--- src/rtl/btn_debounce.sv ---
// ---------------------------------------------------------------------------
// btn_debounce
//
// Conditions an asynchronous, bouncy push-button / event line for use in the
// clk domain. The raw input is passed through a two-flop synchronizer, and
// the synchronized sample must hold a new value for STABLE_CYCLES consecutive
// clocks before the debounced level follows it. Each qualified low->high
// change produces a single-cycle rise pulse (intended to drive a counter
// enable so that one press advances the count by exactly one).
//
// Parameters:
//   STABLE_CYCLES  consecutive synchronized samples needed to accept a level
//                  change, legal range 1..65535 (default 4)
//
// Ports:
//   clk     in   rising-edge clock
//   rst     in   asynchronous, active-high reset
//   btn_in  in   raw asynchronous input, may glitch at any time
//   level   out  debounced level, registered
//   rise    out  one-cycle pulse on a qualified low->high transition
//   fall    out  one-cycle pulse on a qualified high->low transition
//                (present only when BTN_DEBOUNCE_FALL_EN is defined)
//
// Build option:
//   BTN_DEBOUNCE_FALL_EN  when defined, adds the fall port and its register.
//                         When undefined, a qualified release only updates
//                         level.
// ---------------------------------------------------------------------------
module btn_debounce #(
  parameter int unsigned STABLE_CYCLES = 4
) (
  input  logic clk,
  input  logic rst,
  input  logic btn_in,
  output logic level,
  output logic rise
`ifdef BTN_DEBOUNCE_FALL_EN
  ,
  output logic fall
`endif
);

  // Wide enough to hold STABLE_CYCLES itself; the count never exceeds
  // STABLE_CYCLES-1 because it is cleared whenever a checking state exits.
  localparam int unsigned CW = $clog2(STABLE_CYCLES + 1);

  // Qualification completes on the sample where cnt+1 == STABLE_CYCLES,
  // which is the same as cnt == STABLE_CYCLES-1.
  localparam logic [CW-1:0] CNT_LAST = CW'(STABLE_CYCLES - 1);
  localparam logic [CW-1:0] CNT_ONE  = CW'(1);
  localparam logic [CW-1:0] CNT_ZERO = '0;

  typedef enum logic [1:0] {
    LOW      = 2'd0,
    CHK_HIGH = 2'd1,
    HIGH     = 2'd2,
    CHK_LOW  = 2'd3
  } state_t;

  logic          s1;
  logic          s2;
  state_t        state;
  state_t        state_nxt;
  logic [CW-1:0] cnt;
  logic [CW-1:0] cnt_nxt;
  logic          level_nxt;
  logic          rise_nxt;
`ifdef BTN_DEBOUNCE_FALL_EN
  logic          fall_nxt;
`endif

  // Two-flop synchronizer. Only s2 is ever looked at by the FSM, so s1 is
  // the only flop that can go metastable.
  always_ff @(posedge clk or posedge rst) begin
    if (rst) begin
      s1 <= 1'b0;
      s2 <= 1'b0;
    end else begin
      s1 <= btn_in;
      s2 <= s1;
    end
  end

  // State and qualification counter registers.
  always_ff @(posedge clk or posedge rst) begin
    if (rst) begin
      state <= LOW;
      cnt   <= CNT_ZERO;
    end else begin
      state <= state_nxt;
      cnt   <= cnt_nxt;
    end
  end

  // Next-state logic. The checking states count how many consecutive
  // samples have agreed with the candidate level; any opposing sample
  // drops straight back to the stable state with the count cleared, so
  // qualification always restarts from zero.
  always_comb begin
    state_nxt = state;
    cnt_nxt   = cnt;
    rise_nxt  = 1'b0;
`ifdef BTN_DEBOUNCE_FALL_EN
    fall_nxt  = 1'b0;
`endif

    unique case (state)
      LOW: begin
        cnt_nxt = CNT_ZERO;
        if (s2) begin
          if (STABLE_CYCLES == 1) begin
            state_nxt = HIGH;
            rise_nxt  = 1'b1;
          end else begin
            state_nxt = CHK_HIGH;
            cnt_nxt   = CNT_ONE;
          end
        end
      end

      CHK_HIGH: begin
        if (!s2) begin
          state_nxt = LOW;
          cnt_nxt   = CNT_ZERO;
        end else if (cnt == CNT_LAST) begin
          state_nxt = HIGH;
          cnt_nxt   = CNT_ZERO;
          rise_nxt  = 1'b1;
        end else begin
          cnt_nxt = cnt + CNT_ONE;
        end
      end

      HIGH: begin
        cnt_nxt = CNT_ZERO;
        if (!s2) begin
          if (STABLE_CYCLES == 1) begin
            state_nxt = LOW;
`ifdef BTN_DEBOUNCE_FALL_EN
            fall_nxt  = 1'b1;
`endif
          end else begin
            state_nxt = CHK_LOW;
            cnt_nxt   = CNT_ONE;
          end
        end
      end

      CHK_LOW: begin
        if (s2) begin
          state_nxt = HIGH;
          cnt_nxt   = CNT_ZERO;
        end else if (cnt == CNT_LAST) begin
          state_nxt = LOW;
          cnt_nxt   = CNT_ZERO;
`ifdef BTN_DEBOUNCE_FALL_EN
          fall_nxt  = 1'b1;
`endif
        end else begin
          cnt_nxt = cnt + CNT_ONE;
        end
      end

      default: begin
        state_nxt = LOW;
        cnt_nxt   = CNT_ZERO;
      end
    endcase

    // While checking a release the accepted level is still high, and while
    // checking a press it is still low.
    level_nxt = (state_nxt == HIGH) || (state_nxt == CHK_LOW);
  end

  // Outputs are registered alongside the state so they change on the same
  // edge as the qualified transition and are glitch-free.
  always_ff @(posedge clk or posedge rst) begin
    if (rst) begin
      level <= 1'b0;
      rise  <= 1'b0;
    end else begin
      level <= level_nxt;
      rise  <= rise_nxt;
    end
  end

`ifdef BTN_DEBOUNCE_FALL_EN
  // Release pulse register, only built when the fall output is wanted.
  always_ff @(posedge clk or posedge rst) begin
    if (rst) begin
      fall <= 1'b0;
    end else begin
      fall <= fall_nxt;
    end
  end
`endif

endmodule

--- config.mk ---
export PLATFORM = ihp-sg13g2
export DESIGN_NAME = btn_debounce
export DESIGN_NICKNAME = d
export VERILOG_FILES = /design/src/rtl/btn_debounce.sv
export SDC_FILE = /design/constraint.sdc
export NUM_CORES = 1
export LEC_CHECK = 0
export BUFFER_PORTS_ARGS = -buffer_cell sg13g2_buf_2
export CAP_MARGIN = 10
export CORE_AREA = 20 20 83 86
export CTS_CLUSTER_SIZE = 8
export DETAILED_ROUTE_END_ITERATION = 10
export DIE_AREA = 0 0 103 106
export PLACE_DENSITY = 0.31
export SETUP_SLACK_MARGIN = 0.1
export SLEW_MARGIN = 20
export SYNTH_ARGS = -nofsm -noshare
export SYNTH_HDL_FRONTEND = slang
export SYNTH_SLANG_ARGS = --single-unit
--- constraint.sdc ---
create_clock -name clk -period 2.4 [get_ports clk]
set_clock_uncertainty 0.1 [all_clocks]
set_input_delay 0.12 -clock clk [delete_from_list [all_inputs] [get_ports clk]]
set_output_delay 0.12 -clock clk [all_outputs]
set_load 0.05 [all_outputs]
==> impl_results.md, run 1 <==
* Sink Count at 8
* WP data arrival at 0.75 ns
* Number of diodes at 0
* Largest net degree at the start of global routing at 9
* CP startpoint kind: flop
* Peak supply drop at 0.00220 V
* Post-synthesis sequential area ratio at 0.708
* Post-route DRC at 0
* Die W at 103 um
* Post-synth net total at 25
* Largest area contributor in the netlist: dfrbpq_1
* Detail Route Antenna Nets at 0
* Largest cells by area after synthesis: dfrbpq_1 (71%), xor2_1 (5.2%), and3_1 (4.6%)
* Num rows at 16
* Max FO, Critical Path at 4
* Global-route usage over all layers at 0.0111
* DR WL Metal4 at 0 um
* Setup TNS at 0 ns
* Root Buffer: buf_2
* CP endpoint kind: flop
* Clock Latency Late Sink at 0.15 ns
* Leakage power at 198 nW
* Via count at 167
* Worst EP required at 2.33 ns
* Most numerous cell in the Yosys netlist: dfrbpq_1
* Max-fanout violation count at 0
* DIE AREA at 0.0109 mm^2
* Total wire length at 674 um
* Status: complete, no violations
* Normalized max-slew margin at 0.916
* Hold WS at 0.0970 ns
* First-pass GRT wire length at 1120 um
* Top Metal Used: Metal3
* YS warnings at 1
* Initial antenna violation count at 0
* CTS tree: built
* Pins Over Slew Limit at 0
* Htree depth at 1
* Synth top cells by count: dfrbpq_1 (8), a21oi_1 (2), and3_1 (2), xor2_1 (2)
* Crit Path Category: flop to flop
* Io pins at 5
* Well Taps at 0
* Final instance area at 633 um^2
* Min Tclk post-route at 0.817 ns
* IO Port Bufs at 4
* Drt first pass iters at 2
* GRT overflow at 0
* Unique masters post-synth at 12
* WL/cell at 22.5 um
* Metal3 wire len at 374 um
* Initial drt markers at 9
* Syn avg cell area at 25.2 um^2
* Vias in the first global route at 198
* Seq cells post-synth at 8
* Final setup vio count at 0
* Gates resized, CTS repair at 0
* Synthesized cell area at 553 um^2
* Dpl cell area at 590 um^2
* Cell Pwr Density at 553 mW/mm^2
* Share of the synthesized area in the top cell type at 0.708
* Initial Util at 0.147
* CTS clock-pin slew for the worst setup and hold paths at 0.04 ns
* Share of layout cells above drive strength 1 at 0.267
* Worst Tran Pin Value at 0.211 ns
* RePlAce Congestion at 0.476
* Ys flop type: dfrbpq_1
* Avg Vias per Cell at 5.57
* Setup WS pre-CTS at 1.58 ns
* Final worst-path cycle share at 0.340
* Maxcap violations at 0
* P&R area growth vs syn at 14.4%
* Design Power at 350 uW
* Core box area at 0.00377 mm^2
* Nets at 35
* RSZ-0062 raised after global routing: no
* Post-route setup slack at 1.58 ns
* Worst min-delay path class: flop to flop
* Metal2 WL at 299 um
* CTS Buffer Depth at 2
* Die span in y at 106 um
* Cells after Synth at 22
* Max Clk Rate at 1.22 GHz
* Final Hold Vio Count at 0
* Num CTS Buffers at 3
through the flow:
| stage | util | cells |
|---|---|---|
| after floorplan | - | 22 |
| after global placement | 0.156 | 26 |
| after detailed placement | 0.156 | 26 |
| after CTS | 0.168 | 30 |
| after global routing | 0.168 | 30 |
| final | 0.168 | 30 |
cell families (layout without fill, tap and decap cells):
logic type | count (synthesis) | after routing | share of synthesized area
flip-flops | 8 | 8 | 0.708
AND/OR/NAND/NOR | 6 | 6 | 0.118
XOR/XNOR | 3 | 3 | 0.0787
AO/OA/AOI/OAI | 2 | 2 | 0.0328
buffers and inverters | 2 | 10 | 0.0295
multiplexers | 1 | 1 | 0.0328
routing by layer:
metal | global-route usage | vias up
Metal5 | 0 | -
Metal4 | 0 | 0
Metal3 | 0.0244 | 0
Metal2 | 0.0189 | 71
Metal1 | - | 96
flip-flops by register name (all words and copies together), names as in the netlist:
register and flops:
cnt 3, state 1, s1 1, level 1
rise 1, s2 1
power breakdown:
group          internal (mW)  switching [mW]
registers              0.225          0.0199
clock network         0.0246          0.0258
logic                 0.0270          0.0281
layout by cell type, fill, tap and decap left out, types with 2 or more instances in the layout:
cell      instances
a21oi_1           2
and3_1            2
xor2_1            2
dfrbpq_1          8
buf_2             7
worst max-delay path, cell delays in order, from the launching register on:
cell	delay, ns
dfrbpq_1	0.22
and4_1	0.21
mux2_1	0.18
path summary, 6_finish.rpt:
kind / from / slack, ns / cells past startpoint / to
setup / recovery: cnt[0] / 1.58 / 2 / level
hold / removal: s1 / 0.1 / 0 / s2
setup reg to reg: cnt[0] / 1.58 / 2 / level
hold reg to reg: s1 / 0.1 / 0 / s2
max in group asynchronous: rst / 1.93 / 2 / cnt[2]
min in group asynchronous: rst / 0.25 / 2 / s1
repair_timing:
| action | 4_1_cts | 5_1_grt |
|---|---|---|
| endpoints found under the hold margin | 1 | 0 |
| setup buffers | 0 | 0 |
| hold buffers | 1 | 0 |
cell type report:
| class | instances | area [um^2] |
|---|---|---|
| Sequential cell | 8 | 392 |
| Clock buffer | 3 | 27.2 |
| Multi-Input combinational cell | 12 | 145 |
| Timing Repair Buffer | 5 | 52.6 |
| Inverter | 2 | 16.3 |
| Fill cell | 277 | 3140 |
No activity file was read; power rests on OpenSTA's default activity.
==> run 2: changes to the inputs <==
==> constraint.sdc (replaced) <==
create_clock -name clk -period 0.8 [get_ports clk]
set_clock_uncertainty 0.1 [all_clocks]
set_input_delay 0.04 -clock clk [delete_from_list [all_inputs] [get_ports clk]]
set_output_delay 0.04 -clock clk [all_outputs]
set_load 0.05 [all_outputs]
==> impl_results.md, run 2 (synthesis gave the netlist of run 1 again) <==
* Status: complete, no violations
* Num CTS Buffers at 3
* Htree depth at 1
* CTS Buffer Depth at 2
* Avg Vias per Cell at 5.14
* CTS clock-pin slew for the worst setup and hold paths at 0.04 ns
* Setup WS pre-CTS at 0.0459 ns
* Normalized max-slew margin at 0.916
* Post-route setup slack at 0.0488 ns
* CP max stage delay at 0.19 ns
* Share of layout cells above drive strength 1 at 0.429
* Worst min-delay path class: flop to flop
* Hold WS at 0.0990 ns
* FF-to-FF Start: state[0]
* Dpl cell area at 615 um^2
* Initial antenna violation count at 0
* Drt first pass iters at 2
* CTS tree: built
* Detail Route Antenna Nets at 0
* Post-route DRC at 0
* Initial drt markers at 3
* WL/cell at 23.2 um
* CP startpoint kind: flop
* WHS Endpoint: s2
* RSZ-0062 raised after global routing: yes
* Area taken by flip-flops and latches at 401 um^2
* Final instance area at 682 um^2
* Cell Pwr Density at 1650 mW/mm^2
* Vias in the first global route at 183
* Root Buffer: buf_2
* RePlAce Congestion at 0.478
* Core box area at 0.00377 mm^2
* Final worst-path cycle share at 0.939
* Largest net degree at the start of global routing at 9
* Setup TNS at 0 ns
* Final Non-Filler Cells at 35
* Worst reg2reg path depth at 3
* Largest register by flop count: cnt
* Combinational Power Share at 0.217
* Maxcap violations at 0
* First-pass GRT wire length at 1180 um
* Reg2reg setup slack at 0.05 ns
* WHS Path Cells at 0
* Hold Crit Start: s1
* Die W at 103 um
* Well Taps at 0
* Crit Path Category: flop to flop
* Clock power frac at 0.132
* Pins Over Slew Limit at 0
* Max reg flops at 3
* Max-fanout violation count at 0
* Worst Tran Pin Value at 0.212 ns
* P&R area growth vs syn at 23.3%
* Die span in y at 106 um
* IO Port Bufs at 4
* Worst path cell trace: and4_1 -> buf_1 -> and2_1
* Delay-heaviest family, CP: simple AND/OR/NAND/NOR gates
* Fill cells at 274
* Leakage power at 195 nW
* Peak supply drop at 0.00426 V
* GRT overflow at 0
* Final setup vio count at 0
* Initial Util at 0.147
* CP endpoint kind: flop
* Buf/Inv on CP at 1
* Multi-input logic area at 145 um^2
* Placed cells at 29
* Io pins at 5
* Sink Count at 8
* Number of diodes at 0
* Min Tclk post-route at 0.751 ns
* Reg2reg end: rise
* Commonest cells after routing, fill and taps aside: buf_2 (9), dfrbpq_2 (5), buf_1 (3), dfrbpq_1 (3)
* WP data arrival at 0.69 ns
* DIE AREA at 0.0109 mm^2
* Nets at 40
* Max Clk Rate at 1.33 GHz
* Worst EP required at 0.74 ns
* Switching portion of total power at 0.218
* Total wire length at 813 um
* Via count at 180
* Flop pwr share at 0.651
* Final design utilization at 0.181
* Max FO, Critical Path at 2
* Sw power at 245 uW
* Slowest-stage cell, CP: dfrbpq_1
* Final Hold Vio Count at 0
* Design Power at 1.13 mW
* Clock Latency Late Sink at 0.15 ns
* Cell internal pwr at 882 uW
* Num rows at 16
* DP Wirelength at 549 um
* Global-route usage over all layers at 0.0118
* Most common cell after layout, fill and taps aside: buf_2
-- run 2: cell count changes in the layout (fill, tap and decap cells not counted) --
cell / previous run / this run
buf_2: 7 / 9
buf_1: 0 / 3
dfrbpq_2: 0 / 5
dfrbpq_1: 8 / 3
-- run 2: area by class of cell --
class	instances	area share
inverters	2	0.0239
repair buffers	10	0.136
clock buffers	3	0.0399
flip-flops and latches	8	0.588
multi-input cells	12	0.213
-- run 2: worst max path at each step --
stage | from | endpoint | slack, ns | cells after the start
6_report | state[0] | rise | 0.05 | 3
3_5_place_dp | cnt[1] | level | 0.05 | 2
5_1_grt | cnt[2] | rise | 0.03 | 4
4_1_cts | cnt[1] | level | 0.04 | 2
3_3_place_gp | cnt[2] | level | 0.05 | 3
2_1_floorplan | state[0] | level | 0.05 | 2
-- run 2: timing repair --
| item | CTS | global route |
|---|---|---|
| setup buffers | 1 | 1 |
| hold buffers | 1 | 0 |
| setup endpoints to repair | 3 | 5 |
| pin swaps | 2 | 2 |
| gates resized for setup | 2 | 3 |
| cloned | 0 | 0 |
| hold endpoints to repair | 1 | 0 |
-- run 2: routing by layer --
| layer | track usage | wire length, um |
|---|---|---|
| Metal2 | 0.0267 | 455 |
| Metal5 | 0 | 0 |
| Metal3 | 0.0214 | 357 |
| Metal4 | 0 | 0 |
-- run 2: power groups by stage --
stage / Sequential (mW) / Clock, mW / Combinational (mW)
6_report: 0.734 / 0.149 / 0.244
2_1_floorplan: 0.779 / 0 / 0.0897
3_3_place_gp: 0.730 / 0 / 0.222
3_5_place_dp: 0.735 / 0 / 0.215
5_1_grt: 0.744 / 0.174 / 0.262
4_1_cts: 0.725 / 0.156 / 0.237
==> run 3: changes to the inputs <==
==> constraint.sdc (replaced) <==
create_clock -name clk -period 0.85 [get_ports clk]
set_clock_uncertainty 0.1 [all_clocks]
set_input_delay 0.0425 -clock clk [delete_from_list [all_inputs] [get_ports clk]]
set_output_delay 0.0425 -clock clk [all_outputs]
set_load 0.05 [all_outputs]
==> impl_results.md, run 3 (synthesis gave the netlist of run 1 again) <==
* Post-route DRC at 0
* WL/cell at 22.2 um
* Status: complete, no violations
* Reg2reg end: level
* Final setup vio count at 0
* CP max stage delay at 0.20 ns
* Avg Vias per Cell at 5.44
* RePlAce Congestion at 0.478
* Placed cells at 26
* Initial Util at 0.147
* Design Power at 1.07 mW
* Leakage power at 195 nW
* Final worst-path cycle share at 0.908
* CP endpoint kind: flop
* CP startpoint kind: flop
* Total wire length at 799 um
* Worst path cell trace: and4_2 -> mux2_1
* Metal3 wire len at 406 um
* Worst EP required at 0.79 ns
* Num rows at 16
* Largest net degree at the start of global routing at 9
* FF-to-FF Start: cnt[1]
* Vias in the first global route at 214
* Number of diodes at 0
* Largest register by flop count: cnt
* Metal2 WL at 386 um
* Most common cell after layout, fill and taps aside: buf_2
* DR WL Metal4 at 6 um
* Worst Tran Pin Value at 0.222 ns
* Max reg flops at 3
* Root Buffer: buf_2
* Delay-heaviest family, CP: flip-flops
* Slowest-stage cell, CP: dfrbpq_2
* Io pins at 5
* GRT overflow at 0
* Sink Count at 8
* Commonest cells after routing, fill and taps aside: buf_2 (8), dfrbpq_2 (6), buf_1 (5)
* Final design utilization at 0.184
* Min Tclk post-route at 0.772 ns
* DP Wirelength at 524 um
* CTS tree: built
* P&R area growth vs syn at 25.6%
* Initial drt markers at 1
* Crit Path Category: flop to flop
* Via count at 196
* Setup TNS at 0 ns
* Cell Pwr Density at 1540 mW/mm^2
* Final Hold Vio Count at 0
* Pins Over Slew Limit at 0
* Crit. Startpoint: cnt[1]
* Max FO, Critical Path at 3
* Num CTS Buffers at 3
* Buf/Inv on CP at 0
* Die span in y at 106 um
* Worst reg2reg path depth at 2
* CP Depth at 2
* WP data arrival at 0.71 ns
* DIE AREA at 0.0109 mm^2
* Setup crit end: level
* Max Clk Rate at 1.30 GHz
* RSZ-0062 raised after global routing: yes
* Global-route usage over all layers at 0.0127
* Htree depth at 1
* Core box area at 0.00377 mm^2
* Maxcap violations at 0
* CTS clock-pin slew for the worst setup and hold paths at 0.05 ns
* Reg2reg setup slack at 0.08 ns
* Final Non-Filler Cells at 36
* Drt first pass iters at 2
* Nets at 41
* Clock Latency Late Sink at 0.15 ns
* Normalized max-slew margin at 0.911
* First-pass GRT wire length at 1280 um
* Peak supply drop at 0.00843 V
* Detail Route Antenna Nets at 0
* Well Taps at 0
* IO Port Bufs at 4
* Initial antenna violation count at 0
* Share of layout cells above drive strength 1 at 0.472
* CTS Buffer Depth at 2
* Max-fanout violation count at 0
* Worst min-delay path class: flop to flop
* Die W at 103 um
==> run 3: cell count changes in the layout (fill, tap and decap cells not counted) <==
cell,change
buf_1,+2
and4_1,-1
nor2_1,-1
and4_2,+1
nor2_2,+1
dfrbpq_2,+1
buf_2,-1
dfrbpq_1,-1
==> run 3: routing by layer <==
metal,part of all wire,vias up,global-route usage
Metal2,0.48,87,0.0230
Metal3,0.51,2,0.0270
Metal1,-,107,-
Metal5,0,-,0
Metal4,0.0075,0,0
==> run 3: power by group <==
part           internal [mW]  total, mW  switching (mW)
logic                  0.111      0.223           0.111
registers              0.652      0.699          0.0466
clock network         0.0696      0.146          0.0758
==> run 3: how the worst min path moves through the flow <==
stage,start,endpoint,slack (ns),cells after the start
floorplan,btn_in,s1,-0.03,0
CTS,s1,s2,0.1,0
detailed placement,btn_in,s1,0.04,1
global placement,btn_in,s1,0.04,1
global route,s1,s2,0.09,0
finish,s1,s2,0.10,0
==> run 3: final cells by class <==
class / count / area, um^2
clock buffers: 3 / 27.2
fillers: 271 / 3080
inverters: 2 / 16.3
multi-input cells: 12 / 151
flip-flops and latches: 8 / 403
repair buffers: 11 / 98.0
==> run 3: what timing repair did <==
action | in CTS | in global routing
setup endpoints to repair | 1 | 5
pin swaps | 1 | 2
gates resized for setup | 1 | 6
hold buffers | 1 | 0
endpoints found under the hold margin | 1 | 0
setup buffers | 2 | 4
==> run 3: per-stage QoR <==
| step | hold WS [ns] | instance area, um^2 | setup WS [ns] |
|---|---|---|---|
| finish | 0.100 | 695 | 0.0784 |
| floorplan | -0.0253 | 557 | 0.103 |
| detailed placement | 0.0359 | 593 | 0.0654 |
| CTS | 0.0973 | 653 | 0.0690 |
| global route | 0.0936 | 695 | 0.0573 |
| global placement | 0.0361 | 593 | 0.0681 |
